==> config.mk <==
export PLATFORM = ihp-sg13g2
export DESIGN_NAME = interval_capture
export DESIGN_NICKNAME = d
export VERILOG_FILES = /design/src/rtl/interval_capture_pkg.sv /design/src/rtl/interval_capture_sat_counter.sv /design/src/rtl/interval_capture.sv
export SDC_FILE = /design/constraint.sdc
export NUM_CORES = 1
export LEC_CHECK = 0
export ABC_AREA = 1
export BUFFER_PORTS_ARGS = -buffer_cell sg13g2_buf_2
export CAP_MARGIN = 20
export CORE_AREA = 25 25 88 91
export DETAILED_ROUTE_END_ITERATION = 7
export DIE_AREA = 0 0 113 116
export SETUP_SLACK_MARGIN = 0.15
export SYNTH_ARGS = -nofsm -noshare
export SYNTH_HDL_FRONTEND = slang
export SYNTH_SLANG_ARGS = --single-unit
export TNS_END_PERCENT = 20
==> constraint.sdc <==
create_clock -name clk -period 1.83 [get_ports clk]
set_clock_uncertainty 0.1 [all_clocks]
set_input_delay 0.366 -clock clk [delete_from_list [all_inputs] [get_ports clk]]
set_output_delay 0.366 -clock clk [all_outputs]
set_load 0.02 [all_outputs]
==> src/rtl/interval_capture_pkg.sv <==
// Shared definitions for the interval capture block: FSM encodings and default width.
package interval_capture_pkg;

  localparam int DEF_WIDTH = 5;

  typedef enum logic [1:0] {
    IDLE    = 2'd0,
    MEASURE = 2'd1,
    REPORT  = 2'd2
  } state_e;

endpackage

==> src/rtl/interval_capture_sat_counter.sv <==
// Saturating up-counter: clr beats inc, holds at all-ones instead of wrapping.
module sat_counter
  import interval_capture_pkg::*;
#(
  parameter int WIDTH = DEF_WIDTH
) (
  input  logic             clk,
  input  logic             reset,
  input  logic             clr,
  input  logic             inc,
  output logic [WIDTH-1:0] cnt,
  output logic             at_max
);

  localparam logic [WIDTH-1:0] MAX = '1;

  assign at_max = (cnt == MAX);

  always_ff @(posedge clk) begin
    if (reset)                cnt <= '0;
    else if (clr)             cnt <= '0;
    else if (inc && !at_max)  cnt <= cnt + 1'b1;
  end

endmodule

==> src/rtl/interval_capture.sv <==
// Measures enabled cycles between start and stop; reports value/overflow with a valid strobe.
module interval_capture
  import interval_capture_pkg::*;
#(
  parameter int WIDTH = DEF_WIDTH
) (
  input  logic             clk,
  input  logic             reset,
  input  logic             enable,
  input  logic             start,
  input  logic             stop,
  output logic [WIDTH-1:0] value,
  output logic             valid,
  output logic             overflow,
  output logic             busy,
  output logic [WIDTH-1:0] count
);

  state_e state, state_nxt;
  logic   clr, inc, at_max, ovf, report;

  sat_counter #(.WIDTH(WIDTH)) u_cnt (
    .clk    (clk),
    .reset  (reset),
    .clr    (clr),
    .inc    (inc),
    .cnt    (count),
    .at_max (at_max)
  );

  always_ff @(posedge clk) begin
    if (reset) state <= IDLE;
    else       state <= state_nxt;
  end

  always_comb begin
    state_nxt = state;
    clr       = 1'b0;
    inc       = 1'b0;
    report    = 1'b0;
    unique case (state)
      IDLE: if (start) begin
        state_nxt = MEASURE;
        clr       = 1'b1;
      end
      MEASURE: begin
        // stop outranks both a restart and the count in its own cycle
        if (stop) begin
          state_nxt = REPORT;
          report    = 1'b1;
        end else if (start) begin
          clr = 1'b1;
        end else begin
          inc = enable;
        end
      end
      REPORT: begin
        state_nxt = start ? MEASURE : IDLE;
        clr       = start;
      end
      default: state_nxt = IDLE;
    endcase
  end

  // Sticky: an increment attempted while already saturated marks the run as overflowed.
  always_ff @(posedge clk) begin
    if (reset)                ovf <= 1'b0;
    else if (clr)             ovf <= 1'b0;
    else if (inc && at_max)   ovf <= 1'b1;
  end

  always_ff @(posedge clk) begin
    if (reset) begin
      value    <= '0;
      valid    <= 1'b0;
      overflow <= 1'b0;
      busy     <= 1'b0;
    end else begin
      valid <= report;
      busy  <= (state_nxt == MEASURE);
      if (report) begin
        value    <= count;
        overflow <= ovf;
      end
    end
  end

endmodule

==> ihp-sg13g2_excerpts/config.mk <==
# Some lines of ihp-sg13g2/config.mk
# A value set with ?= is a default, which the design's own settings replace.
export DONT_USE_CELLS += \
sg13g2_lgcp_1 \
sg13g2_sighold \
sg13g2_slgcp_1 \
sg13g2_dfrbp_2
export CORE_MARGIN ?= 17.5
export PLACE_DENSITY ?= 0.65
export MIN_ROUTING_LAYER    ?= Metal2
export MAX_ROUTING_LAYER    ?= Metal5
==> ihp-sg13g2_excerpts/tech.lef <==
# Some lines of ihp-sg13g2/lef/sg13g2_tech.lef
LAYER Metal1
  TYPE ROUTING ;
  DIRECTION HORIZONTAL ;
  PITCH 0.42 ;
  WIDTH 0.16 ;
END Metal1
LAYER Metal2
  TYPE ROUTING ;
  DIRECTION VERTICAL ;
  PITCH 0.48 ;
  WIDTH 0.20 ;
END Metal2
LAYER Metal3
  TYPE ROUTING ;
  DIRECTION HORIZONTAL ;
  PITCH 0.42 ;
  WIDTH 0.20 ;
END Metal3
LAYER Metal4
  TYPE ROUTING ;
  DIRECTION VERTICAL ;
  PITCH 0.48 ;
  WIDTH 0.20 ;
END Metal4
LAYER Metal5
  TYPE ROUTING ;
  DIRECTION HORIZONTAL ;
  PITCH 0.42 ;
  WIDTH 0.20 ;
END Metal5
# Some lines of ihp-sg13g2/lef/sg13g2_stdcell.lef
SITE CoreSite
  CLASS CORE ;
  SIZE 0.48 BY 3.78 ;
END CoreSite
==> ihp-sg13g2_excerpts/setRC.tcl <==
# Some lines of ihp-sg13g2/setRC.tcl
# kohm/um and pF/um, for estimates until the routed wires are extracted.
set_layer_rc -layer Metal2 -resistance 2.53519E-03 -capacitance 1.69121E-04
set_layer_rc -layer Metal3 -resistance 1.54329E-03 -capacitance 1.82832E-04
set_layer_rc -layer Metal4 -resistance 6.31424E-04 -capacitance 1.66454E-04
set_layer_rc -layer Metal5 -resistance 6.84051E-04 -capacitance 8.57431E-05
set_wire_rc -signal -resistance 2.07259E-03 -capacitance 1.73072E-04
set_wire_rc -clock -resistance 2.48603E-03 -capacitance 1.44812E-04
==> ihp-sg13g2_excerpts/cells.lib <==
/* Parts of the Liberty data used for synthesis and timing (excerpt, values as in the source). It
   holds, for a selection of cell families, the type with the most instances after synthesis of run
   1. It also covers part of the worst setup path after layout of run 1. Some of that path's arcs
   have their delay table, with only the index points near the path's slews and loads. Where several
   tables fit an arc's edges, the slowest sets its delay; tables that set no delay on this path are
   left out. The other tables are samples, cut to their first index points. Other cells, attributes
   and tables are omitted. */
/* ihp-sg13g2/lib/sg13g2_stdcell_typ_1p20V_25C.lib */
library (sg13g2_stdcell_typ_1p20V_25C) {
  delay_model : table_lookup;
  capacitive_load_unit (1,pf);
  leakage_power_unit : "1pW";
  time_unit : "1ns";
  voltage_unit : "1V";
  nom_temperature : 25;
  nom_voltage : 1.2;
  operating_conditions (sg13g2_stdcell_typ_1p20V_25C) {
    process : 1;
    temperature : 25;
    voltage : 1.2;
  }
  power_lut_template (POWER_7x7ds1) {
    variable_1 : input_transition_time;
    variable_2 : total_output_net_capacitance;
  }
  lu_table_template (TIMING_DELAY_7x7ds1) {
    variable_1 : input_net_transition;
    variable_2 : total_output_net_capacitance;
  }
  power_lut_template (passive_POWER_7x1ds1) {
    variable_1 : input_transition_time;
  }
  cell (sg13g2_a21oi_1) {
    area : 9.072;
    cell_leakage_power : 114.477;
    pin (Y) {
      direction : "output";
      function : "!((A1*A2)+B1)";
      max_capacitance : 0.3;
      timing () {
        related_pin : "B1";
        timing_sense : negative_unate;
        timing_type : combinational;
        when : "(A1 * !A2)";
        cell_rise (TIMING_DELAY_7x7ds1) {
          index_1 ("0.0186, 0.0966");
          index_2 ("0.001, 0.0234");
          values ( \
            "0.0442518, 0.177882", \
            "0.0714742, 0.213119" \
          );
        }
      }
      internal_power () {
        related_pin : "B1";
        rise_power (POWER_7x7ds1) {
          index_1 ("0.0186, 0.0966");
          index_2 ("0.001, 0.0234");
          values ( \
            "0.00220478, 0.00264468", \
            "0.00214634, 0.00240001" \
          );
        }
      }
    }
    pin (A1) {
      direction : "input";
      capacitance : 0.00301392;
    }
    pin (A2) {
      direction : "input";
      capacitance : 0.00304949;
    }
    pin (B1) {
      direction : "input";
      capacitance : 0.00287829;
    }
  }
  cell (sg13g2_buf_1) {
    area : 7.2576;
    pin (X) {
      direction : "output";
      function : "A";
      max_capacitance : 0.3;
      timing () {
        related_pin : "A";
        timing_sense : positive_unate;
        timing_type : combinational;
        cell_rise (TIMING_DELAY_7x7ds1) {
          index_1 ("0.174, 0.3294");
          index_2 ("0.001, 0.0234, 0.039");
          values ( \
            "0.103788, 0.170779, 0.214343", \
            "0.132908, 0.202704, 0.246186" \
          );
        }
      }
    }
    pin (A) {
      direction : "input";
      capacitance : 0.00226339;
    }
  }
  cell (sg13g2_dfrbpq_1) {
    area : 48.9888;
    cell_leakage_power : 510.516;
    pin (Q) {
      direction : "output";
      function : "IQ";
      max_capacitance : 0.3;
      timing () {
        related_pin : "CLK";
        timing_sense : non_unate;
        timing_type : rising_edge;
        cell_rise (TIMING_DELAY_7x7ds1) {
          index_1 ("0.0186, 0.0966, 0.174");
          index_2 ("0.001, 0.0234");
          values ( \
            "0.156312, 0.221556", \
            "0.193883, 0.259702", \
            "0.219552, 0.28525" \
          );
        }
      }
    }
    pin (CLK) {
      direction : "input";
      capacitance : 0.00276968;
      internal_power () {
        rise_power (passive_POWER_7x1ds1) {
          index_1 ("0.0186, 0.0966, 0.174");
          values ( \
            "0.0110468, 0.0106605, 0.0106869" \
          );
        }
      }
    }
    pin (D) {
      direction : "input";
      capacitance : 0.00141962;
    }
    pin (RESET_B) {
      direction : "input";
      capacitance : 0.00508666;
    }
    ff (IQ,IQN) {
      clear : "RESET_B'";
      clocked_on : "CLK";
      next_state : "D";
    }
  }
  cell (sg13g2_inv_1) {
    area : 5.4432;
    cell_leakage_power : 63.0032;
    pin (Y) {
      direction : "output";
      function : "!(A)";
      max_capacitance : 0.3;
      timing () {
        related_pin : "A";
        timing_sense : negative_unate;
        timing_type : combinational;
        cell_fall (TIMING_DELAY_7x7ds1) {
          index_1 ("0.0186, 0.0966");
          index_2 ("0.001, 0.0234");
          values ( \
            "0.0198838, 0.0721482", \
            "0.0396842, 0.11785" \
          );
        }
      }
    }
    pin (A) {
      direction : "input";
      capacitance : 0.00286745;
    }
  }
  cell (sg13g2_nand3_1) {
    area : 9.072;
    cell_leakage_power : 87.1848;
    pin (Y) {
      direction : "output";
      function : "!(A*B*C)";
      max_capacitance : 0.3;
    }
    pin (A) {
      direction : "input";
      capacitance : 0.00287977;
    }
    pin (B) {
      direction : "input";
      capacitance : 0.00300949;
    }
    pin (C) {
      direction : "input";
      capacitance : 0.00297917;
    }
  }
  cell (sg13g2_nor3_2) {
    area : 16.3296;
    pin (Y) {
      direction : "output";
      function : "!(A+B+C)";
      max_capacitance : 0.6;
      timing () {
        related_pin : "B";
        timing_sense : negative_unate;
        timing_type : combinational;
        cell_rise (TIMING_DELAY_7x7ds1) {
          index_1 ("0.0186, 0.0966");
          index_2 ("0.001, 0.0468, 0.078");
          values ( \
            "0.0646975, 0.269395, 0.406645", \
            "0.0892436, 0.298488, 0.43628" \
          );
        }
      }
    }
    pin (A) {
      direction : "input";
      capacitance : 0.00575969;
    }
    pin (B) {
      direction : "input";
      capacitance : 0.0057518;
    }
    pin (C) {
      direction : "input";
      capacitance : 0.00557185;
    }
  }
  cell (sg13g2_o21ai_1) {
    area : 9.072;
    pin (Y) {
      direction : "output";
      function : "!((A1+A2)*B1)";
      max_capacitance : 0.3;
      timing () {
        related_pin : "A2";
        timing_sense : negative_unate;
        timing_type : combinational;
        cell_fall (TIMING_DELAY_7x7ds1) {
          index_1 ("0.0966, 0.174");
          index_2 ("0.001, 0.0234");
          values ( \
            "0.0625656, 0.168741", \
            "0.0752713, 0.197652" \
          );
        }
      }
    }
    pin (A1) {
      direction : "input";
      capacitance : 0.00337155;
    }
    pin (A2) {
      direction : "input";
      capacitance : 0.0033406;
    }
    pin (B1) {
      direction : "input";
      capacitance : 0.00320963;
    }
  }
}
# --- Use of the excerpt's cells after synthesis of run 1 ---
synth_cell_usage:
  columns: ["lib_cell", "n", "area_um2"]
  rows:
  - ["dfrbpq_1", 14, 685.8]
  - ["a21oi_1", 14, 127.0]
  - ["inv_1", 9, 49.0]
  - ["nand3_1", 8, 72.6]
  - ["o21ai_1", 6, 54.4]
  - ["nor3_2", 1, 16.3]
  - ["other types (14)", 21, 205.0]
  - ["total", 73, 1210.2]

# --- Cell delays on the worst setup path of the routed design of run 1 ---
# Loads are pin plus wire capacitance. Wire resistance can move a delay away from a plain table lookup.
layout_path_start:
  path_type: "reg-to-reg"
  launch_clock_arrival_ns: 0.1720
layout_path_arcs:
  columns: ["lib_cell", "arc", "edge_in_out", "wire_delay_in_ns", "in_slew_ns", "fanout", "load_pF", "arc_delay_ns"]
  rows:
  - ["dfrbpq_1", "CLK to Q", "rise to rise", 0.0000, 0.0754, 3, 0.0110, 0.2130]
  - ["inv_1", "A to Y", "rise to fall", 0.0001, 0.0540, 4, 0.0182, 0.0779]
  - ["nor3_2", "B to Y", "fall to rise", 0.0000, 0.0681, 6, 0.0285, 0.2046]
  - ["buf_1", "A to X", "rise to rise", 0.0001, 0.2069, 8, 0.0335, 0.2056]
  - ["o21ai_1", "A2 to Y", "rise to fall", 0.0002, 0.1428, 1, 0.0038, 0.0844]
  - ["a21oi_1", "B1 to Y", "fall to rise", 0.0000, 0.0528, 1, 0.0035, 0.0714]
layout_capture:
  t_arrival_ns: 1.0294
  t_required_ns: 1.7941
  path_slack_ns: 0.7647

==> flow_summary.ini, run 1 <==
[floorplan]
nWellTaps = 0
row_count = 17
die_h_um = 116
die_w_um = 113
dieArea_um2 = 13100
ioPinCount = 18
core_um2 = 4010
start_util_pct = 30.2

[sta]
drv_slew = 0
relSlewSlack_pct = 91.7
period_share_pct = 58.2
max_freq_mhz = 939
holdWs_ps = 200
fin_tns_setup_ps = 0
drv_fanout = 0
worst_pin_slew_ps = 207
fin_crit_ps = 1070
hold_viol = 0
setup_violations = 0
rsz0062_at_grt = false

[route]
vias = 529
drt-pass1-iter-count = 4
postRouteAntennaNets = 0
wl_per_cell_um = 20.5
drc = 0
drt_iter0_drc = 22
drt_wl_total_um = 2170
viasPerCell = 4.99

[finish]
final_nets = 113
syn_to_final_growth_pct = 22.2
drive_gt1_share_pct = 24.5
insertedDiodeCount = 0
fillers = 270
fin_cells = 106

[place]
portBuffers = 17
place_hpwl_um = 1820
place.gp.congestion = 0.534
place_inst = 103

[synth]
synth_ff_type = dfrbpq_1
yosysTopAreaCell = dfrbpq_1
post_synth.cell_area_avg_um2 = 16.6
syn-instance-count = 73
synth_top_cells_by_area = dfrbpq_1 (57%), a21oi_1 (10%), nand3_1 (6.0%), o21ai_1 (4.5%), nand2_1 (4.2%)
mappedNetlistArea_um2 = 1210
ys_top_cells_by_count = a21oi_1 (14), dfrbpq_1 (14), inv_1 (9)
synth_top_area_share_pct = 56.7
ys_seq_area_share_pct = 56.7
yosysUniqueCellTypes = 20
synth_seq_cells = 14
ys_warn_count = 1

[global_route]
grt_start_max_net_pins = 9
grt_pass1_wl_um = 3440
grt_antenna_before_repair = 0
grt_use_total_pct = 2.47
grt.overflow.total = 0
grt_pass1_vias = 567

[clock_network]
cts_resized = 0
cts_tree = done
hold_buffers = 0
clk_path_buf_depth = 2
cts_max_level = 1
cts-root-buf = buf_2
cts-buffers-inserted = 3
post-cts-setup-buffers = 0
cts_sinks = 14
cts.clk_slew.worst_paths_ps = 90
insertion_delay_ps = 180

[pwr]
seqPwrFrac_pct = 76.1
power_uw = 556
clockPowerShare_pct = 17.4
p_switching_uw = 90.5
power_switching_share_pct = 16.3
leakage_uw = 0.161
p_comb_share_pct = 6.6
p_int_uw = 466
ir_drop_v = 0.00106
powerDensity_nw_per_um2 = 376

[worst_setup_path]
r2r-start = busy$_SDFF_PP0_
reg2reg_depth = 5
crit_path_end_kind = flip-flop
crit_required_ps = 1790
r2r_slack_ps = 760
reg2reg_to = value[1]$_SDFFE_PP0P_
critPathLaunchType = flip-flop
critPathKind = reg -> reg
crit_fanout = 8
cp.arrival_ps = 1030

[outcome]
status = complete, no violations

[min_path]
hp-class = reg -> reg
worstHoldStart = ovf$_SDFFE_PP0P_
whs_path_depth = 2
holdPathEnd = overflow$_SDFFE_PP0P_

[run]
cap_violations = 0
-- layer usage --
layer	up-vias	routed length [um]	global-route usage (%)
Metal4	0	0	0
Metal3	0	978	4.06
Metal1	311	-	-
Metal2	218	1190	5.98
Metal5	-	0	0
-- layout by cell type, fill, tap and decap left out, drive strengths merged --
| cell type | Yosys | routed |
|---|---|---|
| dfrbpq | 14 | 14 |
| nor2b | 1 | 1 |
| nor2 | 2 | 2 |
| inv | 10 | 10 |
| nand2 | 9 | 9 |
| and2 | 1 | 1 |
| nor3 | 2 | 2 |
| nand2b | 1 | 1 |
| tiehi | 1 | 14 |
| o21ai | 6 | 6 |
| buf | 1 | 21 |
| xor2 | 1 | 1 |
| xnor2 | 1 | 1 |
| nand3b | 1 | 1 |
| a21oi | 14 | 14 |
| nand3 | 8 | 8 |
-- through the flow --
step                utilization [%]  area (um^2)  setup WS, ps
floorplan                         -         1300           791
CTS                            36.9         1480           752
detailed placement             36.2         1450           613
global placement               36.2         1450           636
global route                   36.9         1480           651
finish                         36.9         1480           765
-- area by class of cell --
class	instances	area, um^2	area share [%]
multi-input cells	47	443	29.9
flip-flops and latches	14	686	46.4
repair buffers	18	161	10.9
tie cells	14	102	6.87
inverters	10	59.9	4.05
clock buffers	3	27.2	1.84
-- how the worst max path moves through the flow --
stage	from	end	slack [ps]
5_1_grt	busy$_SDFF_PP0_	value[1]$_SDFFE_PP0P_	650
2_1_floorplan	stop	u_cnt.cnt[0]$_SDFFE_PP0P_	790
3_5_place_dp	stop	value[1]$_SDFFE_PP0P_	610
6_report	busy$_SDFF_PP0_	value[1]$_SDFFE_PP0P_	760
3_3_place_gp	stop	u_cnt.cnt[0]$_SDFFE_PP0P_	640
4_1_cts	busy$_SDFF_PP0_	value[1]$_SDFFE_PP0P_	750
-- state kept, by name (all words and copies together) (netlist names) --
register   count
u_cnt.cnt      5
value          5
busy           1
overflow       1
ovf            1
state          1
-- logic make-up after synthesis --
group / Yosys count / synth area share [%]
XOR/XNOR: 2 / 2.40
other: 1 / 0.600
buffers and inverters: 11 / 6.15
AO/OA/AOI/OAI: 20 / 15.0
AND/OR/NAND/NOR: 25 / 19.2
flip-flops: 14 / 56.7
-- power groups by stage --
stage                     clock network, uW  registers [uW]  logic, uW
final                                  96.6             423       36.5
after global routing                    113             422       41.0
after CTS                               100             423       37.0
after detailed placement                  0             433       36.9
after global placement                    0             433       36.5
after floorplan                           0             438       17.7
-- critical path, cell delays in order (launching register included) --
cell	delay [ps]
dfrbpq_1	210
inv_1	80
nor3_2	200
buf_1	210
o21ai_1	80
a21oi_1	70
Note: power is estimated with default switching activity, not from simulation.
==> run 2: changes to the inputs <==
==> constraint.sdc (replaced) <==
create_clock -name clk -period 0.9 [get_ports clk]
set_clock_uncertainty 0.1 [all_clocks]
set_input_delay 0.18 -clock clk [delete_from_list [all_inputs] [get_ports clk]]
set_output_delay 0.18 -clock clk [all_outputs]
set_load 0.02 [all_outputs]
==> run 2 against run 1 <==
The run now ends with negative setup slack unresolved. Cell area rose by 33%. Critical path depth unchanged. Clock-buffer cell count grew 1. Sequential power grew 110%. Maximum frequency up 13%. Worst setup slack got worse by 810 ps. Total power rose by 110%. Global-route usage increased by 0.38 points. Hold slack worse by 44 ps. Non-clock buffer count is 23 higher. Critical endpoint is now u_cnt.cnt[0]$_SDFFE_PP0P_. Largest cell class unchanged.
==> flow_summary.ini, run 2 (synthesis results as in run 1) <==
[finish]
fillers = 244
top_regs = u_cnt.cnt (5), value (5)
postLayoutCoreUtil_pct = 49.1
fin_cells = 130
layout_commonest_cell = buf_2
final_nets = 136
regArea_um2 = 709
multi_input_area_um2 = 461
syn_to_final_growth_pct = 62.7
insertedDiodeCount = 0
mostFrequentLayoutCells = buf_2 (15), tiehi (14), dfrbpq_2 (13), buf_8 (13)
drive_gt1_share_pct = 43.1
post-route-cell-area_um2 = 1970

[pwr]
power_uw = 1190
ir_drop_v = 0.00264
leakage_uw = 0.142
powerDensity_nw_per_um2 = 605

[place]
place_inst = 116
place.gp.congestion = 0.515
portBuffers = 17
place_hpwl_um = 2000
placed_area_um2 = 1570

[sta]
period_share_pct = 105
fin_ws_ps = -43.6
fin_crit_ps = 944
drv_slew = 0
rsz0062_at_grt = true
max_freq_mhz = 1060
drv_fanout = 0
hold_viol = 0
holdWs_ps = 155
relSlewSlack_pct = 92.0
setup_violations = 7
worst_pin_slew_ps = 199

[clock_network]
insertion_delay_ps = 180
cts-buffers-inserted = 3
cts-root-buf = buf_2
cts.clk_slew.worst_paths_ps = 80
clk_path_buf_depth = 2
cts_sinks = 14
cts_max_level = 1
cts_tree = done

[min_path]
worstHoldStart = start
hp-class = in -> reg
whs_path_depth = 4
holdPathEnd = busy$_SDFF_PP0_

[floorplan]
ioPinCount = 18
nWellTaps = 0
start_util_pct = 30.2
row_count = 17
die_w_um = 113
die_h_um = 116
core_um2 = 4010
dieArea_um2 = 13100

[worst_setup_path]
crit_required_ps = 850
r2r-start = busy$_SDFF_PP0_
cp_slowest_cell = dfrbpq_2
crit_family = simple AND/OR/NAND/NOR gates
r2r_slack_ps = -40
crit_fanout = 8
critPathKind = reg -> reg
cp.arrival_ps = 900
crit_chain = nand3b_1 > nor2_2 > buf_8 > nand3_1 > a21oi_2
reg2reg_depth = 5
reg2reg_to = u_cnt.cnt[0]$_SDFFE_PP0P_
critPathLaunchType = flip-flop
slowest_delay_ps = 220
crit_path_end_kind = flip-flop
worst-path-buf-inv = 1

[route]
postRouteAntennaNets = 0
drc = 0
drt_wl_total_um = 2760
drt_iter0_drc = 48
drt-pass1-iter-count = 4
viasPerCell = 5.05
wl_per_cell_um = 21.3
vias = 656

[global_route]
grt_start_max_net_pins = 9
grt_use_total_pct = 2.85
grt_antenna_before_repair = 0
grt_pass1_wl_um = 4000
grt_pass1_vias = 622
grt.overflow.total = 0

[outcome]
status = finished, violations left
violations = negative setup slack

[run]
cap_violations = 0
## run 2: how the worst max path moves through the flow
stage,startpoint,endpoint,slack (ps),cells past startpoint
2_1_floorplan,u_cnt.cnt[1]$_SDFFE_PP0P_,u_cnt.cnt[0]$_SDFFE_PP0P_,-10,6
3_3_place_gp,stop,u_cnt.cnt[0]$_SDFFE_PP0P_,-110,6
3_5_place_dp,stop,u_cnt.cnt[0]$_SDFFE_PP0P_,-120,6
4_1_cts,u_cnt.cnt[1]$_SDFFE_PP0P_,count[1],-10,2
5_1_grt,busy$_SDFF_PP0_,u_cnt.cnt[0]$_SDFFE_PP0P_,-120,5
6_report,busy$_SDFF_PP0_,u_cnt.cnt[0]$_SDFFE_PP0P_,-40,5
## run 2: area by class of cell
| cell class | instances | share of cell area (%) |
|---|---|---|
| multi-input combinational | 47 | 23.4 |
| sequential | 14 | 36.0 |
| clock buffer | 4 | 1.75 |
| inverter | 10 | 3.13 |
| tie | 14 | 5.16 |
| timing repair buffer | 41 | 30.5 |
## run 2: layer usage
metal	up-vias	global-route usage, %	wire [um]
Metal3	14	3.95	1110
Metal5	-	0	0
Metal1	352	-	-
Metal4	0	0	96
Metal2	290	7.84	1560
## run 2: timing repair
action / in CTS / in global routing
gates cloned: 0 / 0
gates resized for setup: 17 / 17
endpoints found under the setup margin: 26 / 27
setup buffers: 6 / 3
pin swaps: 12 / 4
endpoints found under the hold margin: 0 / 1
hold buffers: 0 / 1
## run 2: worst reg2reg max path, stage delays in order (launching register included)
cell and delay, ps:
dfrbpq_2 220, nand3b_1 120, nor2_2 90, buf_8 100, nand3_1 100, a21oi_2 80
## run 2: report_power, final
part	switching, uW	internal (uW)
logic	56.1	59.5
clock network	125	79.5
registers	10.2	861
## run 2: metrics by stage
step	setup slack, ps	setup TNS, ps
final	-43.6	-133
after global routing	-118	-797
after CTS	-12.9	-34.9
after detailed placement	-125	-869
after global placement	-112	-733
after floorplan	-10.5	-31.2
